===== config.mk =====
export PLATFORM = ihp-sg13g2
export DESIGN_NAME = load_store_unit
export DESIGN_NICKNAME = d
export VERILOG_FILES = /design/src/rtl/load_store_unit.sv
export SDC_FILE = /design/constraint.sdc
export NUM_CORES = 1
export LEC_CHECK = 0
export CORE_UTILIZATION = 38
export DETAILED_ROUTE_END_ITERATION = 6
export DONT_BUFFER_PORTS = 1
export GPL_ROUTABILITY_DRIVEN = 0
export PLACE_DENSITY = 0.5
export SYNTH_ARGS = -nofsm -noshare
export SYNTH_HDL_FRONTEND = slang
export SYNTH_SLANG_ARGS = --single-unit

===== constraint.sdc =====
create_clock -name clk -period 1.2 [get_ports clk]
set_input_delay 0.12 -clock clk [delete_from_list [all_inputs] [get_ports clk]]
set_output_delay 0.12 -clock clk [all_outputs]
set_load 0.05 [all_outputs]

===== src/rtl/load_store_unit.sv =====
// Load/store unit: one request at a time against a word-wide data memory.
// Byte and half stores use read-modify-write; loads are sign- or zero-extended.
module load_store_unit #(
    parameter logic [31:0] DATA_BASE = 32'h02000000,
    parameter int          MEM_SIZE  = 64
) (
    input  logic        clk,
    input  logic        rst_n,
    input  logic        req_valid,
    output logic        req_ready,
    input  logic        req_we,
    input  logic [1:0]  req_size,
    input  logic        req_unsigned,
    input  logic [31:0] req_addr,
    input  logic [31:0] req_wdata,
    output logic        resp_valid,
    output logic [31:0] resp_rdata,
    output logic        resp_err,
    output logic        mem_wr_en,
    output logic [31:0] mem_addr,
    output logic [31:0] mem_wr_data,
    input  logic [31:0] mem_rd_data
);

    typedef enum logic [2:0] {IDLE, LOAD, RMW_RD, WRITE, RESP} state_t;

    // 33-bit bound so a window ending at the top of the address space cannot wrap
    localparam logic [32:0] RANGE_END = {1'b0, DATA_BASE} + 33'(4 * MEM_SIZE);

    state_t      state;
    state_t      state_next;
    logic [31:0] addr_q;
    logic [31:0] wdata_q;
    logic [31:0] rdata_q;
    logic [1:0]  size_q;
    logic        unsigned_q;
    logic        err_q;

    logic        accept;
    logic        req_err;
    logic        misaligned;
    logic        in_range;
    logic [7:0]  byte_lane;
    logic [15:0] half_lane;
    logic [31:0] load_data;
    logic [31:0] merged;

    assign accept = req_valid && (state == IDLE);

    always_comb begin
        misaligned = 1'b0;
        case (req_size)
            2'b00:   misaligned = 1'b0;
            2'b01:   misaligned = req_addr[0];
            2'b10:   misaligned = (req_addr[1:0] != 2'b00);
            default: misaligned = 1'b1;
        endcase
        in_range = ({1'b0, req_addr} >= {1'b0, DATA_BASE}) && ({1'b0, req_addr} < RANGE_END);
        req_err  = misaligned || !in_range;
    end

    always_comb begin
        byte_lane = mem_rd_data[{addr_q[1:0], 3'b000} +: 8];
        half_lane = addr_q[1] ? mem_rd_data[31:16] : mem_rd_data[15:0];
        load_data = mem_rd_data;
        case (size_q)
            2'b00:   load_data = {{24{~unsigned_q & byte_lane[7]}}, byte_lane};
            2'b01:   load_data = {{16{~unsigned_q & half_lane[15]}}, half_lane};
            default: load_data = mem_rd_data;
        endcase
        // Untouched lanes come straight from the word just read
        merged = mem_rd_data;
        if (size_q == 2'b00) begin
            merged[{addr_q[1:0], 3'b000} +: 8] = wdata_q[7:0];
        end else begin
            merged[{addr_q[1], 4'b0000} +: 16] = wdata_q[15:0];
        end
    end

    always_ff @(posedge clk or negedge rst_n) begin
        if (!rst_n) begin
            state      <= IDLE;
            addr_q     <= '0;
            wdata_q    <= '0;
            rdata_q    <= '0;
            size_q     <= '0;
            unsigned_q <= 1'b0;
            err_q      <= 1'b0;
        end else begin
            state <= state_next;
            if (accept) begin
                addr_q     <= req_addr;
                wdata_q    <= req_wdata;
                rdata_q    <= '0;
                size_q     <= req_size;
                unsigned_q <= req_unsigned;
                err_q      <= req_err;
            end else if (state == LOAD) begin
                rdata_q <= load_data;
            end else if (state == RMW_RD) begin
                wdata_q <= merged;
            end
        end
    end

    always_comb begin
        state_next  = state;
        req_ready   = (state == IDLE);
        resp_valid  = (state == RESP);
        resp_rdata  = '0;
        resp_err    = 1'b0;
        mem_wr_en   = 1'b0;
        mem_addr    = '0;
        mem_wr_data = '0;
        case (state)
            IDLE: begin
                if (accept) begin
                    if (req_err)                state_next = RESP;
                    else if (!req_we)           state_next = LOAD;
                    else if (req_size == 2'b10) state_next = WRITE;
                    else                        state_next = RMW_RD;
                end
            end
            LOAD: begin
                mem_addr   = {addr_q[31:2], 2'b00};
                state_next = RESP;
            end
            RMW_RD: begin
                mem_addr   = {addr_q[31:2], 2'b00};
                state_next = WRITE;
            end
            WRITE: begin
                mem_wr_en   = 1'b1;
                mem_addr    = {addr_q[31:2], 2'b00};
                mem_wr_data = wdata_q;
                state_next  = RESP;
            end
            RESP: begin
                resp_rdata = rdata_q;
                resp_err   = err_q;
                state_next = IDLE;
            end
            default: state_next = IDLE;
        endcase
    end

endmodule


== After elaboration in Yosys (flattened, before gate mapping) ==
Cells that the tools add are included.
Word-level totals
  register bits: 103
  output and inout bits: 100
  word-level logic and storage cells: 62
  input port bits: 103
Operators by class
  order comparisons: 2
  shift operators: 5
  reductions and logical operators: 13
  add/subtract/negate cells: 2
  equal/unequal tests: 9
  bitwise logic cells: 3
  muxes and demuxes: 21
Operator list (number)
  32-bit 2-to-1 mux: 9
  32-bit bitwise mux: 2
  32-bit one-hot mux with 2 select lines: 1
  32-bit by 26-bit >= comparator with 1-bit output, second input constant: 1
  32-bit by 26-bit < comparator with 1-bit output, second input constant: 1
  16-bit by 7-bit variable shift with 32-bit output, first input constant: 1
  8-bit by 7-bit variable shift with 32-bit output, first input constant: 1
  16-bit by 7-bit variable part select with 32-bit output: 1
  32-bit by 6-bit variable part select with 8-bit output: 1
  8-bit by 7-bit variable part select with 32-bit output: 1
  16-bit 2-to-1 mux: 1
  5-bit negator with 7-bit output: 2
  3-bit one-hot mux with 3 select lines: 1
  3-bit by 2-bit == test with 1-bit output, second input constant: 2
  3-bit 2-to-1 mux: 2
  2-bit nonzero test: 3
  2-bit by 1-bit == test with 1-bit output, second input constant: 2
  2-bit logical NOT: 2
  3-bit by 1-bit == test with 1-bit output, second input constant: 1
  3-bit == test, second input constant: 1
  3-bit logical NOT: 1
  1-bit 2-to-1 mux: 3
  1-bit one-hot mux with 3 select lines: 1
  3-bit OR reduction: 1
  11 further kinds: 13

== Depth between registers and ports, before layout ==
Gate-level depths: netlist of run 1.
  depth after elaboration: 7
  depth in mapped cells: 8
  depth with buffers taken out: 5

== Worst setup path before layout of run 1 ==
Ideal clock, no wire load.
  path type: flip-flop to flip-flop
  start: reg state[1]
  end: reg wdata_q[10]
  setup time: 0.128 ns
  clock period less this slack: 1.213 ns
  stages on the path, launching flop included: 8
  setup slack: -0.013 ns
  arrival time: 1.086 ns
  path through: dfrbpq_1 -> buf_8 -> nor3_2 -> and2_1 -> buf_8 -> buf_2 -> a22oi_1 -> o21ai_1
On the way
  word-level cells in the longest chain between the ends: 4
  elaborated cells between the ends (all ways): 8
  those cells by class: 3 x eq/ne; 1 x mux; 4 x reduce/logical
Ends and longest elaborated chain
  start, declared: line 30  | state_t state;
  start signal, assigned: line 90  | state <= state_next;
  3-bit logical NOT (*)
  net req_ready: line 10  | output logic req_ready,
  1-bit logical AND (*): line 48  | assign accept = req_valid && (state == IDLE);
  2-bit != test (no source line) or 2-bit nonzero test (tied branches)
  2-bit AND reduction (no source line)
  end signal, assigned: line 93  | wdata_q <= req_wdata;
  end signal, assigned: line 101  | wdata_q <= merged;
  end, declared: line 33  | logic [31:0] wdata_q;
Mark *: on every way through the listed nets, which the timed path passes. The rest lies on a longest branch.
A chain may end at the register's enable or synchronous reset.

== Worst setup path after layout of run 1 ==
  start: reg state[1]
  end: out resp_rdata[5]
On the way
  word-level cells in the longest chain between the ends: 2
Ends and longest elaborated chain
  3-bit == test: line 115  | case (state)
  32-bit 2-to-1 mux: line 115
  end, declared: line 17  | output logic [31:0] resp_rdata,
Every way passes these cells.

==> results.py, run 1 <==
metrics = {
    "outcome": {
        "outcome": "complete, but fails checks",
        "violations": "negative hold slack, max-fanout violations, negative setup slack",
    },
    "timing": {
        "timing.hold.ws_ns": -0.0579,
        "final.period_utilization_pct": 108,
        "rsz0062_at_grt": "yes",
        "tightest_slew_ns": 0.305,
        "final_hold_viol_count": 79,
        "drv_fanout": 1,
        "setup_violations": 91,
        "final-max-slew-violation-count": 0,
        "fin_crit_ns": 1.30,
        "fmax_ghz": 0.770,
        "finalClockSkew_ns": 0.0158,
        "setup_ws_ns": -0.0989,
        "relSlewSlack_pct": 87.8,
    },
    "setup_path": {
        "start_kind": "flip-flop",
        "path_cells": "nor2_2 > and2_2 > buf_8 > buf_16 > and2_1 > buf_8",
        "critPathMaxStageDelay_ns": 0.21,
        "endpoint_kind": "output port",
        "critPathMostFrequentCell": "buf_8",
        "cp.buffers_inverters": 3,
        "cp.arrival_ns": 1.18,
        "crit_family": "simple AND/OR/NAND/NOR gates",
        "rr_worst_depth": 7,
        "path_class": "reg2out",
        "cp_slowest_cell": "dfrbpq_2",
        "critPathMaxFanout": 8,
        "critical_path_depth": 6,
        "required_ns": 1.08,
    },
    "cts": {
        "cts_root_buf": "buf_8",
        "cts_tree": "done",
        "clockBufferDepth": 2,
        "cts_num_sinks": 103,
        "clkLatencyLatePin_ns": 0.31,
        "htree_num_levels": 4,
        "clk_pin_slew_ns": 0.03,
        "numCtsBuffers": 17,
    },
    "final_layout": {
        "design_area_sq_mm": 0.0159,
        "final_nets": 977,
        "nFillCells": 1365,
        "antenna_cells": 0,
        "syn_to_final_growth_pct": 52.2,
        "drive_above_1_share_pct": 23.7,
    },
    "route": {
        "num_vias": 5644,
        "vias_per_cell": 6.41,
        "finalWirelength_um": 30800,
        "wl_per_cell_um": 35.0,
        "drtAntennaViolNets": 0,
        "metal2_length_um": 15300,
        "wl_metal3_um": 14400,
        "wl_metal4_um": 1030,
        "dr.pass1.iters": 4,
        "drtIter0Drc": 304,
        "drc": 0,
    },
    "power": {
        "total_power_w": 0.00942,
        "max-vdd-ir-drop_v": 0.0131,
        "leakagePower_nw": 876,
        "powerDensity_mw_per_mm2": 594,
    },
    "grt": {
        "antenna_found_initial": 0,
        "grt_remaining_overflow": 0,
        "grt_pass1_wl_um": 44600,
        "first_global_vias": 5838,
        "grt.total_usage_pct": 10.1,
        "grt_max_degree": 82,
    },
    "yosys": {
        "synth_area_sq_mm": 0.0104,
        "avgSynthCellArea_sq_um": 17.0,
        "yosys-top-cells-area": "dfrbpq_1, and2_1, a22oi_1",
        "yosys.area.top_type": "dfrbpq_1",
        "yosys.area.top_type_share_pct": 48.4,
        "synthDistinctLibCells": 35,
        "ys_seq_area_share_pct": 48.4,
        "ys_ff_latch": 103,
        "synth_cells": 615,
        "synth.most_common_cell": "dfrbpq_1",
        "netlist_top_cells_count": "dfrbpq_1, and2_1, a22oi_1",
        "yosysWarnings": 1,
        "synth-main-ff-cell": "dfrbpq_1",
    },
    "placed_design": {
        "pre_cts_ws_ns": 0.0518,
        "portBuffers": 0,
        "placed_area_sq_mm": 0.0128,
        "dp_hpwl_um": 23100,
    },
    "floorplanning": {
        "die_area_sq_mm": 0.0403,
        "die_h_um": 201,
        "placement_rows": 43,
        "initial_utilization_pct": 38.9,
        "fp.dieW_um": 201,
        "core_area_sq_mm": 0.0268,
        "pin_count": 203,
        "n_tap_cell": 0,
    },
    "min_path": {
        "holdCritPathClass": "in2async",
    },
    "run": {
        "cap_violations": 0,
    },
}
## registers in the layout (all words and copies together), names as in the netlist
signal,flops
unsigned_q,1
size_q,2
err_q,1
state,3
addr_q,32
rdata_q,32
wdata_q,32
## path summary, 6_finish.rpt
| path | start | to | slack, ns |
|---|---|---|---|
| max reg2reg | state[0]$_DFFE_PN0P_ | rdata_q[25]$_DFFE_PN0P_ | 0.01 |
| min reg2reg | rdata_q[29]$_DFFE_PN0P_ | rdata_q[29]$_DFFE_PN0P_ | 0.29 |
| min in group clk | mem_rd_data[15] | wdata_q[15]$_DFFE_PN0P_ | 0.01 |
| max in group asynchronous | rst_n | rdata_q[1]$_DFFE_PN0P_ | 0.24 |
| min | rst_n | rdata_q[21]$_DFFE_PN0P_ | -0.06 |
| max | state[1]$_DFFE_PN0P_ | resp_rdata[5] | -0.1 |
## cells by family after synthesis
group | Yosys count | synth area share (%)
AND/OR/NAND/NOR | 237 | 20.0
AO/OA/AOI/OAI | 173 | 17.0
flip-flops | 103 | 48.4
buffers and inverters | 58 | 6.94
multiplexers | 43 | 7.67
other | 1 | 0.0696
## layer usage
| metal | vias to the layer above | track usage (%) | share of wire, % |
|---|---|---|---|
| Metal1 | 2764 | - | - |
| Metal2 | 2694 | 24.1 | 50 |
| Metal3 | 182 | 16.6 | 47 |
| Metal4 | 4 | 0.433 | 3.3 |
| Metal5 | - | 0 | 0.075 |
## stage by stage
stage | hold slack, ns | cells | utilization [%] | TNS (ns)
after CTS | 0.00292 | 866 | 57.2 | -5.83
after floorplan | 0.216 | 616 | - | -0.298
after global placement | 0.234 | 737 | 47.6 | 0
after detailed placement | 0.236 | 737 | 47.6 | 0
final | -0.0579 | 881 | 59.1 | -4.34
after global routing | 0.00100 | 881 | 59.1 | -13.15
## area by class of cell
type	count	area (sq um)	area share, %
clock buffer	17	749	4.72
tie	2	14.5	0.0915
timing repair buffer	291	5270	33.2
multi-input combinational	453	4700	29.6
clock inverter	9	49.0	0.309
sequential	103	5050	31.8
inverter	6	34.5	0.217
## repair_timing
action | CTS | global route
pin swaps | 16 | 18
setup buffers | 7 | 4
setup endpoints to repair | 96 | 172
hold endpoints to repair | 105 | 9
resized for setup | 30 | 48
hold buffers | 97 | 9
## power breakdown
group          internal [W]  switching, W  total, W
registers           0.00501      0.000159   0.00516
logic              0.000626      0.000567   0.00119
clock network       0.00202       0.00104   0.00307
total               0.00765       0.00177   0.00942
## placed cells by master (no fill, tap or decap), types with 14 or more instances in the layout
master / n
inv_1: 14
nor2_1: 23
dlygate4sd3_1: 106
o21ai_1: 63
nand2_1: 48
buf_1: 40
mux2_1: 42
nand2b_1: 14
buf_2: 20
and2_1: 81
a21oi_1: 18
buf_16: 23
and2_2: 20
dfrbpq_1: 100
buf_8: 115
a22oi_1: 78
Note: power is estimated with default switching activity, not from simulation.
==> run 2: changes to the inputs <==
--- a/config.mk
+++ b/config.mk
@@ -5,11 +5,12 @@
 export SDC_FILE = /design/constraint.sdc
 export NUM_CORES = 1
 export LEC_CHECK = 0
+export ABC_AREA = 1
 export CORE_UTILIZATION = 38
 export DETAILED_ROUTE_END_ITERATION = 6
 export DONT_BUFFER_PORTS = 1
 export GPL_ROUTABILITY_DRIVEN = 0
-export PLACE_DENSITY = 0.5
+export PLACE_DENSITY = 0.49
 export SYNTH_ARGS = -nofsm -noshare
 export SYNTH_HDL_FRONTEND = slang
 export SYNTH_SLANG_ARGS = --single-unit
==> run 2 against run 1 <==
Non-clock buffer count decreased by 15. Largest power group unchanged. Cell area increased by 5.2%. Clock skew decreased by 0.011 ns. Sequential share of layout area decreased by 1.5 points. Sequential cell count unchanged. Synthesized cell count increased by 28%. The run still ends with negative hold slack, max-fanout violations, negative setup slack unresolved. Critical path depth increased by 1. Wire length increased by 5.2%. Critical endpoint is now mem_wr_data[20].
==> results.py, run 2 <==
metrics = {
    "cts": {
        "clk_pin_slew_ns": 0.03,
        "htree_num_levels": 4,
        "clkLatencyLatePin_ns": 0.30,
        "cts_num_sinks": 103,
        "cts_tree": "done",
        "numCtsBuffers": 17,
        "clockBufferDepth": 2,
        "cts_root_buf": "buf_8",
    },
    "yosys": {
        "synth_cells": 788,
        "yosys.area.top_type_share_pct": 46.0,
        "yosys.area.top_type": "dfrbpq_1",
        "synth-main-ff-cell": "dfrbpq_1",
        "synth_area_sq_mm": 0.0110,
        "yosys-top-cells-area": "dfrbpq_1, nand2_1, a21oi_1",
        "synthDistinctLibCells": 24,
        "yosysWarnings": 1,
        "ys_seq_area_share_pct": 46.0,
        "avgSynthCellArea_sq_um": 13.9,
        "ys_ff_latch": 103,
        "netlist_top_cells_count": "nand2_1, dfrbpq_1, nor2_1",
        "synth.most_common_cell": "nand2_1",
    },
    "route": {
        "drtAntennaViolNets": 0,
        "num_vias": 6105,
        "drc": 0,
        "vias_per_cell": 5.86,
        "dr.pass1.iters": 5,
        "finalWirelength_um": 32400,
        "wl_per_cell_um": 31.1,
        "drtIter0Drc": 338,
    },
    "grt": {
        "first_global_vias": 6348,
        "antenna_found_initial": 0,
        "grt.total_usage_pct": 10.1,
        "grt_remaining_overflow": 0,
        "grt_pass1_wl_um": 47100,
        "grt_max_degree": 88,
    },
    "setup_path": {
        "path_class": "reg2out",
        "start_kind": "flip-flop",
        "cp.arrival_ns": 1.13,
        "critPathMaxFanout": 8,
        "required_ns": 1.08,
        "endpoint_kind": "output port",
    },
    "timing": {
        "rsz0062_at_grt": "yes",
        "final.period_utilization_pct": 104,
        "tightest_slew_ns": 0.295,
        "timing.hold.ws_ns": -0.0581,
        "drv_fanout": 1,
        "finalSetupTns_ns": -0.846,
        "fin_crit_ns": 1.25,
        "fmax_ghz": 0.802,
        "final-max-slew-violation-count": 0,
        "final_hold_viol_count": 84,
        "finalClockSkew_ns": 0.00522,
        "setup_violations": 45,
        "setup_ws_ns": -0.0472,
        "relSlewSlack_pct": 88.2,
    },
    "final_layout": {
        "largest_registers": "addr_q: 32 flops, rdata_q: 32 flops, wdata_q: 32 flops",
        "final_cell_mix": "nand2_1, buf_8, dfrbpq_1",
        "antenna_cells": 0,
        "drive_above_1_share_pct": 30.3,
        "stdcell_count": 1042,
        "final_nets": 1138,
        "mostFrequentLayoutCell": "nand2_1",
        "syn_to_final_growth_pct": 52.1,
        "utilization_pct": 59.2,
    },
    "floorplanning": {
        "fp.dieW_um": 205,
        "die_h_um": 205,
        "n_tap_cell": 0,
        "core_area_sq_mm": 0.0282,
        "initial_utilization_pct": 38.9,
        "die_area_sq_mm": 0.0420,
        "pin_count": 203,
        "placement_rows": 44,
    },
    "run": {
        "cap_violations": 0,
    },
    "power": {
        "leakagePower_nw": 897,
        "powerDensity_mw_per_mm2": 913,
        "max-vdd-ir-drop_v": 0.0243,
    },
    "outcome": {
        "violations": "negative hold slack, max-fanout violations, negative setup slack",
        "outcome": "complete, but fails checks",
    },
    "min_path": {
        "holdCritPathClass": "in2async",
    },
    "placed_design": {
        "portBuffers": 0,
        "placed_cells": 925,
        "dp_hpwl_um": 24600,
    },
}
## run 2: cell count changes after synthesis, moves of 33 or more
cell	before	now
nor2_1	25	75
and2_1	100	0
a22oi_1	78	42
nand3_1	1	34
nand2_1	51	179
inv_1	5	67
nor2b_1	13	61
a21oi_1	18	62
## run 2: routing by layer
metal	share of wire [%]	wire length, um	global-route usage (%)	vias up
Metal1	-	-	-	3136
Metal2	53	17200	25.4	2820
Metal5	0.049	16	0	-
Metal4	3.1	1010	0.382	2
Metal3	44	14200	15.8	147
## run 2: path summary, 6_finish.rpt
kind	startpoint	end	slack [ns]	cells past startpoint
max	state[1]$_DFFE_PN0P_	mem_wr_data[20]	-0.05	7
min	rst_n	rdata_q[13]$_DFFE_PN0P_	-0.06	0
max reg2reg	state[1]$_DFFE_PN0P_	wdata_q[4]$_DFFE_PN0P_	0.02	8
min reg2reg	err_q$_DFFE_PN0P_	err_q$_DFFE_PN0P_	0.29	2
max in group asynchronous	rst_n	wdata_q[1]$_DFFE_PN0P_	0.42	3
min in group clk	mem_rd_data[17]	wdata_q[17]$_DFFE_PN0P_	0.02	4
## run 2: area by class of cell
type | instances | area, sq um
Tie cell | 2 | 14.5
Timing Repair Buffer | 276 | 4970
Inverter | 75 | 459
Sequential cell | 103 | 5050
Fill cell | 1477 | 11500
Clock buffer | 17 | 749
Multi-Input combinational cell | 560 | 5390
Clock inverter | 9 | 49.0
## run 2: what timing repair did
| item | 4_1_cts | 5_1_grt |
|---|---|---|
| resized for setup | 110 | 113 |
| hold buffers | 58 | 5 |
| pin swaps | 4 | 29 |
| setup buffers | 4 | 26 |
| setup endpoints to repair | 103 | 162 |
| hold endpoints to repair | 70 | 3 |
## run 2: stage by stage
step | power, W | setup slack [ns] | instance area [sq um]
after CTS | 0.0145 | -0.0467 | 15600
after global placement | 0.0108 | 0.0372 | 13300
after floorplan | 0.00977 | 0.0268 | 11100
after global routing | 0.0160 | -0.135 | 16700
final | 0.0152 | -0.0472 | 16700
after detailed placement | 0.0109 | -0.0276 | 13300
## run 2: worst max-delay path, stage by stage (launching register included)
cell,delay (ns)
dfrbpq_2,0.21
inv_4,0.03
nor3_2,0.14
inv_4,0.08
buf_8,0.09
buf_16,0.08
nor2_2,0.08
buf_8,0.11
## run 2: kinds of logic (layout without fill, tap and decap cells)
family,count (synthesis),in the layout,synth area share [%]
simple gates,369,369,26.6
flops,103,103,46.0
compound gates,164,164,14.4
mux,27,27,4.47
other cells,1,2,0.0662
buf+inv,124,377,8.44
## run 2: report_power, final
part           internal [W]  total (W)  switching (W)
registers           0.00620    0.00671       0.000502
clock network       0.00202    0.00309        0.00107
logic               0.00265    0.00545        0.00280
==> run 3: changes to the inputs <==
--- a/config.mk
+++ b/config.mk
@@ -11,6 +11,7 @@
 export DONT_BUFFER_PORTS = 1
 export GPL_ROUTABILITY_DRIVEN = 0
 export PLACE_DENSITY = 0.49
+export SKIP_LAST_GASP = 1
 export SYNTH_ARGS = -nofsm -noshare
 export SYNTH_HDL_FRONTEND = slang
 export SYNTH_SLANG_ARGS = --single-unit
==> run 3 against run 2 <==
The flow still finishes with violations (negative hold slack, max-fanout violations, negative setup slack). Die area is the same. Worst hold slack about the same. First-iteration DRC count rose by 15%. Fmax decreased by 0.42%. Wire length down 0.17%.
==> results.py, run 3 (same netlist as run 2, synthesis figures left out) <==
metrics = {
    "route": {
        "drc": 0,
        "dr.pass1.iters": 4,
        "finalWirelength_um": 32400,
        "num_vias": 6142,
        "vias_per_cell": 5.89,
        "drtIter0Drc": 390,
        "wl_per_cell_um": 31.1,
        "wl_metal3_um": 14200,
        "metal2_length_um": 17000,
        "drtAntennaViolNets": 0,
        "wl_metal4_um": 1130,
    },
    "timing": {
        "setup_ws_ns": -0.0525,
        "rsz0062_at_grt": "yes",
        "timing.hold.ws_ns": -0.0586,
        "drv_fanout": 1,
        "setup_violations": 39,
        "fin_crit_ns": 1.25,
        "final_hold_viol_count": 84,
        "final.period_utilization_pct": 104,
        "tightest_slew_ns": 0.295,
        "final-max-slew-violation-count": 0,
        "finalClockSkew_ns": 0.00484,
        "relSlewSlack_pct": 88.2,
        "fmax_ghz": 0.798,
    },
    "setup_path": {
        "path_class": "reg2out",
        "cp.arrival_ns": 1.13,
        "critPathMaxStageDelay_ns": 0.21,
        "cp_slowest_cell": "dfrbpq_2",
        "start_kind": "flip-flop",
        "critPathMaxFanout": 8,
        "endpoint_kind": "output port",
        "required_ns": 1.08,
        "path_cells": "inv_4 > nor3_2 > inv_4 > buf_8 > buf_16 > nor2_2 > buf_8",
    },
    "final_layout": {
        "syn_to_final_growth_pct": 51.7,
        "drive_above_1_share_pct": 29.8,
        "nFillCells": 1478,
        "utilization_pct": 59.1,
        "final_cell_mix": "nand2_1, buf_8, dfrbpq_1",
        "mostFrequentLayoutCell": "nand2_1",
        "final_nets": 1138,
        "largest_registers": "addr_q: 32 flops, rdata_q: 32 flops, wdata_q: 32 flops",
        "antenna_cells": 0,
    },
    "floorplanning": {
        "die_area_sq_mm": 0.0420,
        "pin_count": 203,
        "fp.dieW_um": 205,
        "n_tap_cell": 0,
        "initial_utilization_pct": 38.9,
        "core_area_sq_mm": 0.0282,
        "die_h_um": 205,
        "placement_rows": 44,
    },
    "min_path": {
        "holdCritPathClass": "in2async",
    },
    "cts": {
        "clockBufferDepth": 2,
        "clkLatencyLatePin_ns": 0.30,
        "cts_root_buf": "buf_8",
        "cts_tree": "done",
        "htree_num_levels": 4,
        "cts_num_sinks": 103,
        "clk_pin_slew_ns": 0.03,
        "numCtsBuffers": 17,
    },
    "grt": {
        "grt_pass1_wl_um": 47100,
        "antenna_found_initial": 0,
        "grt.total_usage_pct": 10.1,
        "grt_max_degree": 88,
        "grt_remaining_overflow": 0,
        "first_global_vias": 6347,
    },
    "outcome": {
        "violations": "negative hold slack, max-fanout violations, negative setup slack",
        "outcome": "complete, but fails checks",
    },
    "placed_design": {
        "dp_hpwl_um": 24600,
        "portBuffers": 0,
    },
    "power": {
        "leakagePower_nw": 898,
        "max-vdd-ir-drop_v": 0.0242,
        "powerDensity_mw_per_mm2": 912,
        "total_power_w": 0.0152,
    },
    "run": {
        "cap_violations": 0,
    },
}
-- run 3: cell types whose count changed in the layout (fill, tap and decap cells not counted) --
cell | previous run | this run
buf_1 | 54 | 59
buf_2 | 24 | 22
buf_8 | 115 | 113
buf_4 | 10 | 9
-- run 3: stage by stage --
step                      instance area [sq um]  worst slack, ns  setup TNS (ns)  std cells
final                                     16600          -0.0525          -0.947       1042
after detailed placement                  13300          -0.0276          -0.184        925
after global placement                    13300           0.0372               0        925
after floorplan                           11100           0.0268               0        789
after global routing                      16600           -0.135           -7.85       1042
after CTS                                 15600          -0.0467           -1.05       1013
-- run 3: worst paths after layout --
kind,from,to,slack [ns],cells after the start
max in group asynchronous,rst_n,wdata_q[1]$_DFFE_PN0P_,0.42,3
hold / removal,rst_n,rdata_q[13]$_DFFE_PN0P_,-0.06,0
min in group clk,mem_rd_data[21],wdata_q[21]$_DFFE_PN0P_,0.02,4
setup reg to reg,state[1]$_DFFE_PN0P_,wdata_q[5]$_DFFE_PN0P_,0.03,10
hold reg to reg,rdata_q[24]$_DFFE_PN0P_,rdata_q[24]$_DFFE_PN0P_,0.29,2
setup / recovery,state[1]$_DFFE_PN0P_,mem_wr_data[20],-0.05,7
-- run 3: area by class of cell --
type                            count  area (sq um)  share of cell area, %
Clock inverter                      9          49.0                  0.294
Sequential cell                   103          5050                   30.4
Tie cell                            2          14.5                 0.0872
Multi-Input combinational cell    560          5390                   32.4
Timing Repair Buffer              276          4930                   29.6
Clock buffer                       17           749                   4.50
Inverter                           75           459                   2.76
-- run 3: repair_timing --
| action | CTS | global route |
|---|---|---|
| setup buffers | 4 | 26 |
| endpoints found under the hold margin | 70 | 3 |
| gates resized for setup | 108 | 106 |
| pin swaps | 4 | 28 |
| hold buffers | 58 | 5 |
| setup endpoints to repair | 103 | 162 |
-- run 3: power breakdown --
part / switching, W / total (W) / internal, W
combinational: 0.00278 / 0.00540 / 0.00262
clock: 0.00106 / 0.00308 / 0.00202
sequential: 0.000499 / 0.00670 / 0.00620
-- run 3: worst max-delay path: cells and delay by family, from the launching register on --
| kind | cells | cell delay [ns] |
|---|---|---|
| and+or+nand+nor | 2 | 0.22 |
| DFF | 1 | 0.21 |
| buffers and inverters | 5 | 0.39 |
-- run 3: layer usage --
| metal | part of all wire [%] | track usage, % | up-vias |
|---|---|---|---|
| Metal1 | - | - | 3135 |
| Metal2 | 53 | 25.4 | 2817 |
| Metal3 | 44 | 15.8 | 190 |
| Metal4 | 3.5 | 0.382 | 0 |
| Metal5 | 0 | 0 | - |
